$ cat src/rtl/ar_rxd.sv
// ar_rxd: bipolar return-to-zero serial receiver for the RXD1/RXD0 line pair.
// Recovers 32-bit words (8-bit label, 23-bit data, odd parity) at one of
// four selectable rates and presents each completed word with a strobe.
module ar_rxd #(
   parameter int unsigned Fclk    = 50_000_000,
   parameter int unsigned V1Mb    = 1_000_000,
   parameter int unsigned V100kb  = 100_000,
   parameter int unsigned V50kb   = 50_000,
   parameter int unsigned V12_5kb = 12_500
) (
   input  logic        clk,
   input  logic        rst_n,
   input  logic [1:0]  Nvel,
   input  logic        RXD1,
   input  logic        RXD0,
   output logic [7:0]  ADR,
   output logic [22:0] DAT,
   output logic        ce_wr,
   output logic        ok_par,
   output logic        err_both,
   output logic        err_tmo,
   output logic        en_rx,
   output logic [5:0]  cb_bit
);

   // Half-bit periods in clocks for each rate select value
   localparam logic [10:0] C_NT3 = 11'(Fclk / (2 * V1Mb));
   localparam logic [10:0] C_NT2 = 11'(Fclk / (2 * V100kb));
   localparam logic [10:0] C_NT1 = 11'(Fclk / (2 * V50kb));
   localparam logic [10:0] C_NT0 = 11'(Fclk / (2 * V12_5kb));

   // Synchronized line codes, {RXD1, RXD0}
   localparam logic [1:0] L_NUL = 2'b00;
   localparam logic [1:0] L_P0  = 2'b01;
   localparam logic [1:0] L_P1  = 2'b10;
   localparam logic [1:0] L_BAD = 2'b11;

   typedef enum logic [1:0] {
      ST_SYNC,
      ST_IDLE,
      ST_RX
   } state_t;

   state_t      r_state;
   logic [1:0]  r_sync1;
   logic [1:0]  r_sync2;
   logic [1:0]  r_line_q;
   logic [10:0] r_fcnt;
   logic [12:0] r_gap;
   logic        r_armed;
   logic [1:0]  r_nvel;
   logic [31:0] r_word;
   logic [5:0]  r_cb;
   logic        r_done;

   logic [10:0] w_nt;
   logic [10:0] w_nf;
   logic [12:0] w_tgap;
   logic        w_nchg;
   logic        w_same;
   logic        w_fhit;
   logic        w_acc;
   logic        w_bad;
   logic        w_gfull;
   logic        w_bit;
   logic [7:0]  w_adr;

   // Timing constants for the currently selected rate
   always_comb begin
      w_nt = C_NT0;
      case (r_nvel)
         2'd3:    w_nt = C_NT3;
         2'd2:    w_nt = C_NT2;
         2'd1:    w_nt = C_NT1;
         default: w_nt = C_NT0;
      endcase
      w_nf   = w_nt >> 1;
      w_tgap = {w_nt, 2'b00};
   end

   // The first line bit is the label MSB, so the label is bit-reversed
   always_comb begin
      w_adr = '0;
      for (int unsigned i = 0; i < 8; i++) begin
         w_adr[7-i] = r_word[i];
      end
   end

   assign w_nchg  = (Nvel != r_nvel);
   assign w_same  = (r_sync2 == r_line_q);
   // Filter counter is about to reach Nf with the line state unchanged
   assign w_fhit  = w_same && (r_fcnt == (w_nf - 11'd1));
   assign w_acc   = w_fhit && r_armed && ((r_sync2 == L_P0) || (r_sync2 == L_P1));
   assign w_bad   = w_fhit && (r_sync2 == L_BAD);
   assign w_gfull = (r_sync2 == L_NUL) && (r_gap >= (w_tgap - 13'd1));
   assign w_bit   = (r_sync2 == L_P1);

   assign en_rx  = (r_state == ST_RX);
   assign cb_bit = r_cb;

   // Line synchronizer, pulse-width filter, arming and inter-bit gap counter
   always_ff @(posedge clk or negedge rst_n) begin
      if (!rst_n) begin
         r_sync1  <= '0;
         r_sync2  <= '0;
         r_line_q <= '0;
         r_fcnt   <= '0;
         r_gap    <= '0;
         r_armed  <= 1'b0;
         r_nvel   <= '0;
      end else begin
         r_sync1  <= {RXD1, RXD0};
         r_sync2  <= r_sync1;
         r_line_q <= r_sync2;
         r_nvel   <= Nvel;
         if (w_nchg) begin
            r_fcnt  <= '0;
            r_gap   <= '0;
            r_armed <= 1'b0;
         end else begin
            if (!w_same) begin
               r_fcnt <= 11'd1;
            end else if (r_fcnt < w_nf) begin
               r_fcnt <= r_fcnt + 11'd1;
            end

            if (r_sync2 != L_NUL) begin
               r_gap <= '0;
            end else if (r_gap < w_tgap) begin
               r_gap <= r_gap + 13'd1;
            end

            if (w_fhit && (r_sync2 == L_NUL)) begin
               r_armed <= 1'b1;
            end else if (w_acc) begin
               r_armed <= 1'b0;
            end
         end
      end
   end

   // Word framing state machine, word assembly and registered outputs
   always_ff @(posedge clk or negedge rst_n) begin
      if (!rst_n) begin
         r_state  <= ST_SYNC;
         r_word   <= '0;
         r_cb     <= '0;
         r_done   <= 1'b0;
         ADR      <= '0;
         DAT      <= '0;
         ok_par   <= 1'b0;
         ce_wr    <= 1'b0;
         err_both <= 1'b0;
         err_tmo  <= 1'b0;
      end else begin
         ce_wr    <= 1'b0;
         err_both <= 1'b0;
         err_tmo  <= 1'b0;

         // Completion is presented one cycle after bit 31 lands in r_word
         if (r_done) begin
            ADR    <= w_adr;
            DAT    <= r_word[30:8];
            ok_par <= ^r_word;
            ce_wr  <= 1'b1;
            r_done <= 1'b0;
         end

         if (w_nchg) begin
            r_state <= ST_SYNC;
            r_cb    <= '0;
         end else if (w_bad) begin
            err_both <= 1'b1;
            r_state  <= ST_SYNC;
            r_cb     <= '0;
         end else begin
            case (r_state)
               ST_SYNC: begin
                  if (w_gfull) begin
                     r_state <= ST_IDLE;
                     r_cb    <= '0;
                  end
               end
               ST_IDLE: begin
                  if (w_acc) begin
                     r_word[0] <= w_bit;
                     r_cb      <= 6'd1;
                     r_state   <= ST_RX;
                  end
               end
               ST_RX: begin
                  if (w_acc) begin
                     r_word[r_cb[4:0]] <= w_bit;
                     r_cb              <= r_cb + 6'd1;
                     if (r_cb == 6'd31) begin
                        r_done  <= 1'b1;
                        r_state <= ST_SYNC;
                     end
                  end else if (w_gfull) begin
                     err_tmo <= 1'b1;
                     r_cb    <= '0;
                     r_state <= ST_IDLE;
                  end
               end
               default: begin
                  r_state <= ST_SYNC;
                  r_cb    <= '0;
               end
            endcase
         end
      end
   end

endmodule

$ cat config.mk
export PLATFORM = asap7
export DESIGN_NAME = ar_rxd
export DESIGN_NICKNAME = d
export VERILOG_FILES = /design/src/rtl/ar_rxd.sv
export SDC_FILE = /design/constraint.sdc
export NUM_CORES = 1
export LEC_CHECK = 0
export BUFFER_PORTS_ARGS = -buffer_cell BUFx4_ASAP7_75t_R
export CAP_MARGIN = 40
export CELL_PAD_IN_SITES_DETAIL_PLACEMENT = 1
export CELL_PAD_IN_SITES_GLOBAL_PLACEMENT = 2
export CORE_MARGIN = 2.5
export CORE_UTILIZATION = 35
export CORNER = BC
export CTS_CLUSTER_DIAMETER = 5
export DETAILED_ROUTE_END_ITERATION = 16
export GPL_TIMING_DRIVEN = 0
export MAX_ROUTING_LAYER = M5
export PLACE_DENSITY = 0.71
export SLEW_MARGIN = 5
export SYNTH_ARGS = -nofsm -noshare
export SYNTH_HDL_FRONTEND = slang
export SYNTH_SLANG_ARGS = --single-unit
$ cat constraint.sdc
# times in ps, capacitances in fF
create_clock -name clk -period 415 [get_ports clk]
set_input_delay 83 -clock clk [delete_from_list [all_inputs] [get_ports clk]]
set_output_delay 83 -clock clk [all_outputs]
set_load 0.5 [all_outputs]
[After elaboration in Yosys (flattened, before gate mapping)]
Cells that the tools add are included.
Storage, ports and cells
  register bits: 109
  bits of input ports: 6
  output and inout port bits: 42
  word-level logic and storage cells: 107
Cells by class
  add/sub/neg operators: 5
  $lt $le $gt $ge: 5
  equality and inequality tests: 17
  muxes and demuxes: 42
  bitwise operators: 2
  reductions and logical operators: 18
Operator list (count)
  $mux 13: 3
  $mux 11: 3
  $pmux 11 s3: 1
  $bwmux 32: 1
  $reduce_xor 32->1: 1
  $mux 6: 5
  $mux 1: 19
  $pmux 6 s3: 1
  $add 13x1->13 const B: 1
  $ge 13x13->1: 1
  $lt 13x13->1: 1
  $sub 13x1->13 const B: 1
  $mux 2: 6
  $add 11x1->11 const B: 1
  $eq 11x11->1: 1
  $lt 11x10->1: 1
  $sub 10x1->11 const B: 1
  $eq 2x2->1 const B: 5
  $logic_and 1x1->1: 7
  $add 6x1->6 const B: 1
  $eq 2x1->1 const B: 3
  $eq 6x5->1 const B: 1
  $lt 5x6->1 const B: 1
  $pmux 2 s3: 1
  18 further kinds: 22

[Logic depth before layout (Yosys ltp)]
Gate-level depths: netlist of the first run.
  depth in word-level cells: 11
  mapped depth: 11
  depth with buffers taken out: 8

[Worst setup path after synthesis of the first run]
Ideal clock, no wire load.
  kind: register -> register
  from: register r_nvel[0]
  to: register r_word[8]
  setup time: 14.7 ps
  arrival: 272.1 ps
  required time: 400.3 ps
  slack: 128.2 ps
  stages on the path, launching flop included: 10
  buffers on the path: 1
  clock period less this slack: 286.8 ps
  path through: DFFASRHQNx1 -> XOR2x2 -> AND2x2 -> OR5x1 -> OR4x1 -> OR5x1 -> BUFx6f -> OR4x1 -> NAND2x1 -> OA21x2
On the way
  word-level cells in the longest chain between the ends: 8
  elaborated cells on any way between the ends: 14
  classes of those cells: add/sub: 1; eq/ne: 5; mux: 1; bitwise: 2; reduce/logical: 5
Ends and longest elaborated chain
  start: declaration: RTL line 51  | logic [1:0] r_nvel;
  start signal: assignment: RTL line 115  | r_nvel <= Nvel;
  $eq 2x1->1 / $eq 2x2->1 (equally long branches): RTL line 71  | case (r_nvel)
  $pmux 11 s3: RTL line 71
  $sub 10x1->11: RTL line 92  | assign w_fhit = w_same && (r_fcnt == (w_nf - 11'd1));
  $eq 11x11->1: RTL line 92
  $logic_and 1x1->1: RTL line 92
  $logic_and 1x1->1, on equally long branches: RTL line 93, 94
  $logic_and 1x1->1 / $not 1->1 (equally long branches)
  $reduce_and 4->1 (no source line) (*)
  end signal: indexed assignment: RTL line 193  | r_word[r_cb[4:0]] <= w_bit;
  end: declaration: RTL line 52  | logic [31:0] r_word;
Mark *: on every way between the ends. The rest lies on a longest branch, timed or not.
A chain may end at the register's enable or synchronous reset.

[Final worst setup path of the first run]
  from: register r_nvel[1]
  to: register r_word[4]
The elaborated chain is that of the path after synthesis.

==> impl_metrics.ini, run 1 <==
[outcome]
status = complete, no violations

[drt]
drt_wl_total_um = 2040
drc = 0
drtPass1Iterations = 4
post_drt_wl_per_cell_um = 2.12
wl_m3_um = 1090
wl_m2_um = 824
dr_wl_m4_um = 84
first_iter_violations = 113
viasPerCell = 6.52
vias = 6276
ant_nets = 0

[timing]
fmax_mhz = 3220
clock_skew_ps = 5.04
min_period_over_period_pct = 74.9
max-slew-margin-rel_pct = 56.7
final-setup-viol-count = 0
hold_violations = 0
drv_slew = 0
rsz0062_at_grt = false
tns_ps = 0
worstMarginPinSlew_ps = 139
fin_crit_ps = 311

[clocking]
cts.sinks = 109
post-cts-setup-buffer-count = 0
hold_buffers = 0
htreeDepth = 3
cts_tree = built
clk_latency_ps = 54
cts.path.max_buffers = 2
clk_pin_slew_ps = 30
cts_resized = 0
root_buffer = BUFx4
numCtsBuffers = 9

[final_layout]
nFillCells = 1684
drive_gt1_share_pct = 34.9
fin_area_um2 = 110
multiInputGateArea_um2 = 46.9
nets = 844
syn2layout_area_growth_pct = 16.8
ff_latch_area_um2 = 41.3
post-route-util_pct = 41.7
n_antenna_cell = 0

[placement]
place.gp.congestion = 0.577
place_area_um2 = 108
dp_hpwl_um = 1560
io_buffer_count = 47

[synthesis]
syn_area_um2 = 94.6
synthTopCellsByArea = DFFASRHQNx1 (44%), XNOR2x2 (7.8%), NAND2x1 (7.8%)
synth_comb_area_leader = simple AND/OR/NAND/NOR gates
yosys.area_share.simple_pct = 24.1
synth_cells = 671
synth_top_flop_cell = DFFASRHQNx1
synth_fa_ha_area_share_pct = 0.139
synth_cell_types = 36
ys_ff_latch = 109
synth_compound_area_share_pct = 16.4
yosysTopAreaCell = DFFASRHQNx1
syn_avg_cell_area_um2 = 0.141
synthXorXnorAreaFrac_pct = 9.00
synth-warning-count = 1
yosysSeqAreaShare_pct = 43.7
async_flop_share_pct = 100
synth_top_area_share_pct = 43.7

[floorplan]
start_util_pct = 35.7
die_height_um = 21.4
chipWidth_um = 21.4
num_rows = 60
io_pins = 48
fp.coreArea_um2 = 265
die_area_um2 = 460

[setup_path]
crit_chain = BUFx3 > BUFx3 > NAND2x1 > AOI21x1 > OR4x1 > OR5x1 > BUFx6f > OR4x1 > NAND2x1 > OA21x2
cp_slowest_cell = DFFASRHQNx1
path_delay_family = simple AND/OR/NAND/NOR gates
worst-setup-path-type = reg2reg
critical_path.max_fanout = 10
worstPathRequired_ps = 455
start_kind = flop
reg2reg_slack_ps = 104
cp_num_buf_inv = 3
max_stage_delay_ps = 61
cp-end-kind = flop
cp_data_arrival_time_ps = 351

[pwr]
power.density_mw_per_mm2 = 5470
vdd_ir_drop_max_v = 0.00222
p_leak_nw = 62.8

[global_routing]
gr-total-overflow = 0
grt_max_degree = 110
grt_use_total_pct = 7.05
grt_pass1_wl_um = 3260
first_global_vias = 6213

[run]
max_cap_violations = 0

[hold_path]
min_path_type = in2async
==> area by class of cell <==
cell class | count | share of cell area (%)
multi-input cells | 446 | 42.4
flip-flops and latches | 109 | 37.4
repair buffers | 48 | 4.63
tie cells | 109 | 4.32
well taps | 120 | 3.17
inverters | 78 | 3.12
plain buffers | 37 | 2.60
clock inverters | 7 | 1.48
clock buffers | 9 | 0.832
==> placed cells by master (no fill, tap or decap), types with 17 or more instances in the layout <==
master         n
AND2x2        42
AND3x1        25
AO21x1        27
BUFx2         33
BUFx4         56
DFFASRHQNx1  109
INVx1         76
NAND2x1       84
OA21x2        71
OAI21x1       18
OR2x2         17
OR3x1         26
TIEHIx1      109
XNOR2x2       46
==> stage by stage <==
stage | power [mW] | hold slack (ps) | setup slack (ps) | cells
finish | 0.605 | 28.6 | 104 | 963
global route | 0.628 | 27.1 | 92.9 | 963
CTS | 0.611 | 28.4 | 105 | 962
detailed placement | 0.379 | 33.4 | 110 | 946
global placement | 0.379 | 33.6 | 111 | 946
floorplan | 0.360 | 30.8 | 128 | 779
==> where the power goes <==
group | internal, mW | switching [mW]
Combinational | 0.0510 | 0.0509
Clock | 0.0717 | 0.161
Sequential | 0.261 | 0.00858
Total | 0.384 | 0.221
==> flip-flops by register name, indices dropped and copies added, names as in the netlist <==
| signal | flops |
|---|---|
| r_line_q | 2 |
| r_word | 32 |
| ok_par | 1 |
| cb_bit | 6 |
| err_both | 1 |
| ADR | 8 |
| r_gap | 13 |
| r_fcnt | 11 |
| err_tmo | 1 |
| r_nvel | 2 |
| r_sync1 | 2 |
| r_sync2 | 2 |
| r_state | 2 |
| r_armed | 1 |
| r_done | 1 |
| ce_wr | 1 |
| DAT | 23 |
==> cells by family after synthesis <==
group / count (synthesis)
simple gates: 247
compound gates: 145
buf+inv: 115
flops: 109
xor+xnor: 53
fa+ha+maj: 1
other cells: 1
==> final timing paths <==
path                                  from          to  depth (start not counted)
min in group clk                      RXD0  r_sync1[0]                          1
worst max-delay path             r_nvel[1]   r_word[4]                         10
worst max register to register   r_nvel[1]   r_word[4]                         10
worst min register to register  r_sync1[0]  r_sync2[0]                          1
max in group asynchronous            rst_n   r_gap[10]                          2
worst min-delay path                 rst_n      DAT[8]                          1
==> synth_stat cells, drive strengths merged (2+ instances only) <==
library cell and count:
OR4 8, NAND2 84, OR2 17, DFFASRHQN 109
OA211 5, INV 78, OAI22 2, OR3 26
AO221 3, AO32 8, OA21 71, XOR2 6
AND2 42, OAI21 18, AND5 8, AOI21 6
BUF 37, OR5 7, NOR2 14, XNOR2 47
AOI22 2, NOR3 4, AND3 25, AO21 27
NAND3 2, AND4 10
==> metal layers <==
layer / GRT usage (%) / vias up / share of wire (%)
M7: - / - / 0
M6: - / 0 / 0
M5: 1.16 / 0 / 1.8
M4: 1.04 / 33 / 4.1
M3: 12.0 / 164 / 54
M2: 11.8 / 3635 / 40
M1: - / 2444 / -
No activity file was read; power rests on OpenSTA's default activity.
==> run 2, diff against run 1 <==
Clock period 415 ps to 290 ps, I/O delays scaled along.
==> run 2 against run 1 <==
Against the previous run: utilization increased by 0.55 points; register-to-register slack got worse by 100 ps; critical path depth unchanged; clock power is 44% higher; flip-flop and latch count unchanged; worst setup slack worse by 100 ps; worst hold slack got worse by 24 ps.
==> impl_metrics.ini, run 2 (same netlist as run 1, synthesis figures left out) <==
[outcome]
status = complete, no violations

[setup_path]
critical_path.max_fanout = 5
cp_num_buf_inv = 2
cp_slowest_cell = DFFASRHQNx1
worstPathRequired_ps = 331
cp_data_arrival_time_ps = 329
max_stage_delay_ps = 46
reg2reg_slack_ps = 2
cp-end-kind = flop
worst-setup-path-type = reg2reg
path_delay_family = simple AND/OR/NAND/NOR gates
start_kind = flop
crit_chain = BUFx6f > XNOR2x1 > AND2x2 > OR5x1 > OR4x1 > OR5x1 > BUFx6f > OR4x1 > NAND2x1 > OA21x2

[drt]
vias = 6321
drtPass1Iterations = 4
ant_nets = 0
viasPerCell = 6.50
first_iter_violations = 124
drc = 0
drt_wl_total_um = 2050
post_drt_wl_per_cell_um = 2.10

[timing]
clock_skew_ps = 5.05
max-slew-margin-rel_pct = 55.4
min_period_over_period_pct = 99.3
rsz0062_at_grt = true
fin_crit_ps = 288
drv_slew = 0
final-setup-viol-count = 0
setup_ws_ps = 1.89
hold_ws_ps = 4.26
worstMarginPinSlew_ps = 143
fmax_mhz = 3470
hold_violations = 0

[floorplan]
start_util_pct = 35.7
chipWidth_um = 21.4
die_height_um = 21.4
fp.coreArea_um2 = 265
die_area_um2 = 460
io_pins = 48
num_rows = 60

[clocking]
cts_tree = built
root_buffer = BUFx4
cts.path.max_buffers = 2
clk_latency_ps = 54
htreeDepth = 3
clk_pin_slew_ps = 29
hold_buffers = 0
numCtsBuffers = 9
cts.sinks = 109

[final_layout]
largest_register_ffs = 32
nets = 854
final_cell_mix = DFFASRHQNx1 (109), TIEHIx1 (109), NAND2x1 (82), INVx1 (74), OA21x2 (71)
drive_gt1_share_pct = 36.1
n_antenna_cell = 0
regMostFlops = r_word
syn2layout_area_growth_pct = 18.3
final_cells = 973
largestRegisters = r_word x32, DAT x23, r_gap x13

[placement]
dpl.cell_count = 946
io_buffer_count = 47
place.gp.congestion = 0.577
dp_hpwl_um = 1560
post-place-ws_ps = -15.1

[pwr]
vdd_ir_drop_max_v = 0.00318
power.density_mw_per_mm2 = 7800
p_leak_nw = 64.7
finalPower_mw = 0.873

[global_routing]
gr-total-overflow = 0
grt_use_total_pct = 7.08
grt_max_degree = 110
grt_pass1_wl_um = 3270
first_global_vias = 6228

[hold_path]
min_path_type = in2async

[run]
max_cap_violations = 0
[run 2: area by class of cell]
cell class	count	area [um^2]
Fill cell	1697	153
Timing Repair Buffer	58	6.23
Multi-Input combinational cell	446	47.0
Tap cell	120	3.50
Inverter	78	3.47
Clock buffer	9	0.919
Buffer	37	3.08
Clock inverter	7	1.63
Sequential cell	109	41.3
Tie cell	109	4.77
[run 2: path summary, 6_finish.rpt]
| path | depth (start not counted) | endpoint | from |
|---|---|---|---|
| min in group clk | 1 | r_sync1[0] | RXD0 |
| worst max-delay path | 10 | r_word[8] | r_nvel[0] |
| worst max register to register | 10 | r_word[8] | r_nvel[0] |
| worst min register to register | 1 | r_sync2[0] | r_sync1[0] |
| worst min-delay path | 1 | DAT[8] | rst_n |
| max in group asynchronous | 2 | r_gap[10] | rst_n |
[run 2: metrics by stage]
step	utilization, %	TNS, ps	cell area [um^2]
6_report	42.2	0	112
5_1_grt	42.2	-13.7	112
4_1_cts	41.8	0	111
3_5_place_dp	40.6	-34.5	108
3_3_place_gp	40.6	-25.8	108
2_1_floorplan	-	0	99.3
[run 2: layer usage]
layer | track usage [%] | up-vias | wire (um)
M1 | - | 2464 | -
M2 | 11.8 | 3661 | 826
M3 | 12.1 | 161 | 1100
M4 | 1.04 | 35 | 79
M5 | 1.16 | 0 | 37
M6 | - | 0 | 0
M7 | - | - | 0
[run 2: repair_timing]
action | in CTS | in global routing
setup endpoints to repair | 15 | 10
gates resized for setup | 3 | 7
pin swaps | 3 | 0
setup buffers | 4 | 6
[run 2: power breakdown]
| group | leakage (nW) | switching [mW] | total, mW | internal [mW] |
|---|---|---|---|---|
| sequential | 11.9 | 0.0113 | 0.385 | 0.373 |
| clock | 1.43 | 0.233 | 0.335 | 0.103 |
| combinational | 51.4 | 0.0751 | 0.153 | 0.0774 |
| total | 64.7 | 0.319 | 0.873 | 0.554 |
==> run 3, diff against run 2 <==
Settings changed: CORE_UTILIZATION 35 to 30, PLACE_DENSITY 0.71 to 0.63.
==> run 3 against run 2 <==
Against the previous run: die area rose by 13%; register-to-register slack improved by 3 ps; sequential share of layout area decreased by 0.16 points; via count shrank 0.46%; worst hold slack improved by 1.9 ps; flip-flop and latch count is the same; critical endpoint is now r_word[15]; largest cell class unchanged.
==> impl_metrics.ini, run 3 (same netlist as run 1, synthesis figures left out) <==
[timing]
min_period_over_period_pct = 98.3
worstMarginPinSlew_ps = 94.1
fmax_mhz = 3510
max-slew-margin-rel_pct = 70.6
clock_skew_ps = 5.03
final-setup-viol-count = 0
hold_ws_ps = 6.13
fin_crit_ps = 285
rsz0062_at_grt = true
drv_slew = 0
hold_violations = 0

[final_layout]
largestRegisters = r_word x32, DAT x23, r_gap x13
syn2layout_area_growth_pct = 18.9
regMostFlops = r_word
nFillCells = 1822
final_cell_mix = DFFASRHQNx1 (109), TIEHIx1 (109), NAND2x1 (82), INVx1 (74), OA21x2 (71)
n_antenna_cell = 0
nets = 859
ff_latch_area_um2 = 41.3
post-route-util_pct = 36.2
multiInputGateArea_um2 = 47.0
largest_register_ffs = 32
drive_gt1_share_pct = 36.5

[placement]
place.gp.congestion = 0.551
dp_hpwl_um = 1590
io_buffer_count = 47

[setup_path]
r2r-end = r_word[15]
start_kind = flop
critical_path.max_fanout = 7
r2r-start = r_nvel[1]
cp-end-kind = flop
worst-setup-path-type = reg2reg
reg2reg_slack_ps = 5
worstPathRequired_ps = 330
cp_data_arrival_time_ps = 325
reg2reg_depth = 11
startpoint = r_nvel[1]

[pwr]
p_sw_mw = 0.293
pwr-share-comb_pct = 17.9
power.density_mw_per_mm2 = 7700
p_leak_nw = 65.8
p_clk_share_pct = 37.6
swShare_pct = 33.8
cellInternalPower_mw = 0.573
seqPwrFrac_pct = 44.5
vdd_ir_drop_max_v = 0.00238

[drt]
post_drt_wl_per_cell_um = 2.12
drtPass1Iterations = 3
drt_wl_total_um = 2100
vias = 6292
ant_nets = 0
viasPerCell = 6.37
first_iter_violations = 87
drc = 0

[clocking]
htreeDepth = 3
root_buffer = BUFx4
numCtsBuffers = 9
cts.sinks = 109
cts.path.max_buffers = 2
clk_latency_ps = 53
clk_pin_slew_ps = 25
cts_tree = built

[hold_path]
worstHoldStart = RXD1
min_to = r_sync1[1]
hold_path_depth = 1
min_path_type = in2reg

[global_routing]
first_global_vias = 6142
grt_max_degree = 110
grt_pass1_wl_um = 3310
grt_use_total_pct = 6.49
gr-total-overflow = 0

[outcome]
status = complete, no violations

[floorplan]
num_rows = 65
fp.coreArea_um2 = 311
io_pins = 48
die_height_um = 22.8
chipWidth_um = 22.8
die_area_um2 = 518
start_util_pct = 30.4

[run]
max_cap_violations = 0
run 3: changes by cell type in the layout (fill, tap and decap cells not counted), sizes merged:
cell / previous run / this run
BUF: 104 / 111
CKINVDC: 4 / 1
INV: 81 / 82
run 3: power groups by stage:
| stage | Clock [mW] | Sequential, mW | Combinational [mW] |
|---|---|---|---|
| 6_report | 0.325 | 0.385 | 0.155 |
| 5_1_grt | 0.350 | 0.386 | 0.164 |
| 4_1_cts | 0.337 | 0.386 | 0.148 |
| 3_5_place_dp | 0 | 0.399 | 0.145 |
| 3_3_place_gp | 0 | 0.398 | 0.145 |
| 2_1_floorplan | 0 | 0.396 | 0.119 |
run 3: layer usage:
layer	track usage [%]	part of all wire, %	routed length, um
M3	11.0	53	1110
M6	-	0	0
M4	1.00	3.7	77
M5	1.23	1.9	40
M7	-	0	0
M2	10.7	42	873
run 3: per-stage QoR:
stage / cell area (um^2) / TNS [ps] / std cells / setup slack [ps] / power (mW)
after floorplan: 99.3 / 0 / 779 / 3.21 / 0.516
after global placement: 108 / -39.0 / 956 / -17.9 / 0.543
after detailed placement: 108 / -37.8 / 956 / -16.6 / 0.544
after CTS: 111 / 0 / 976 / 0.218 / 0.871
after global routing: 112 / -3.40 / 988 / -3.07 / 0.900
final: 112 / 0 / 988 / 4.96 / 0.865
run 3: critical path, cell delays in order (launching register included):
cell	delay (ps)
DFFASRHQNx1	48
BUFx6f	19
XOR2x2	21
AND2x2	15
OR5x1	31
OR4x1	32
BUFx3	17
OR4x1	27
BUFx6f	17
OR2x2	19
NAND2x1	7
OA21x2	17
run 3: how the worst max path moves through the flow:
stage	end	slack [ps]	depth (start not counted)
finish	r_word[15]	5	11
global route	r_word[15]	-3	11
CTS	r_word[15]	0.2	11
detailed placement	r_word[4]	-17	10
global placement	r_word[4]	-18	10
floorplan	r_word[8]	3	9
run 3: repair_timing:
item | 4_1_cts | 5_1_grt
hold buffers | 0 | 1
endpoints found under the setup margin | 17 | 17
setup buffers | 4 | 10
gates resized for setup | 6 | 6
cloned | 0 | 0
hold endpoints to repair | 0 | 2
pin swaps | 2 | 9
run 3: cell type report:
class	instances	area share, %
plain buffers	36	2.80
clock buffers	11	1.13
inverters	78	3.09
repair buffers	64	6.15
multi-input cells	446	41.8
tie cells	109	4.24
clock inverters	5	0.636
flip-flops and latches	109	36.8
well taps	130	3.37
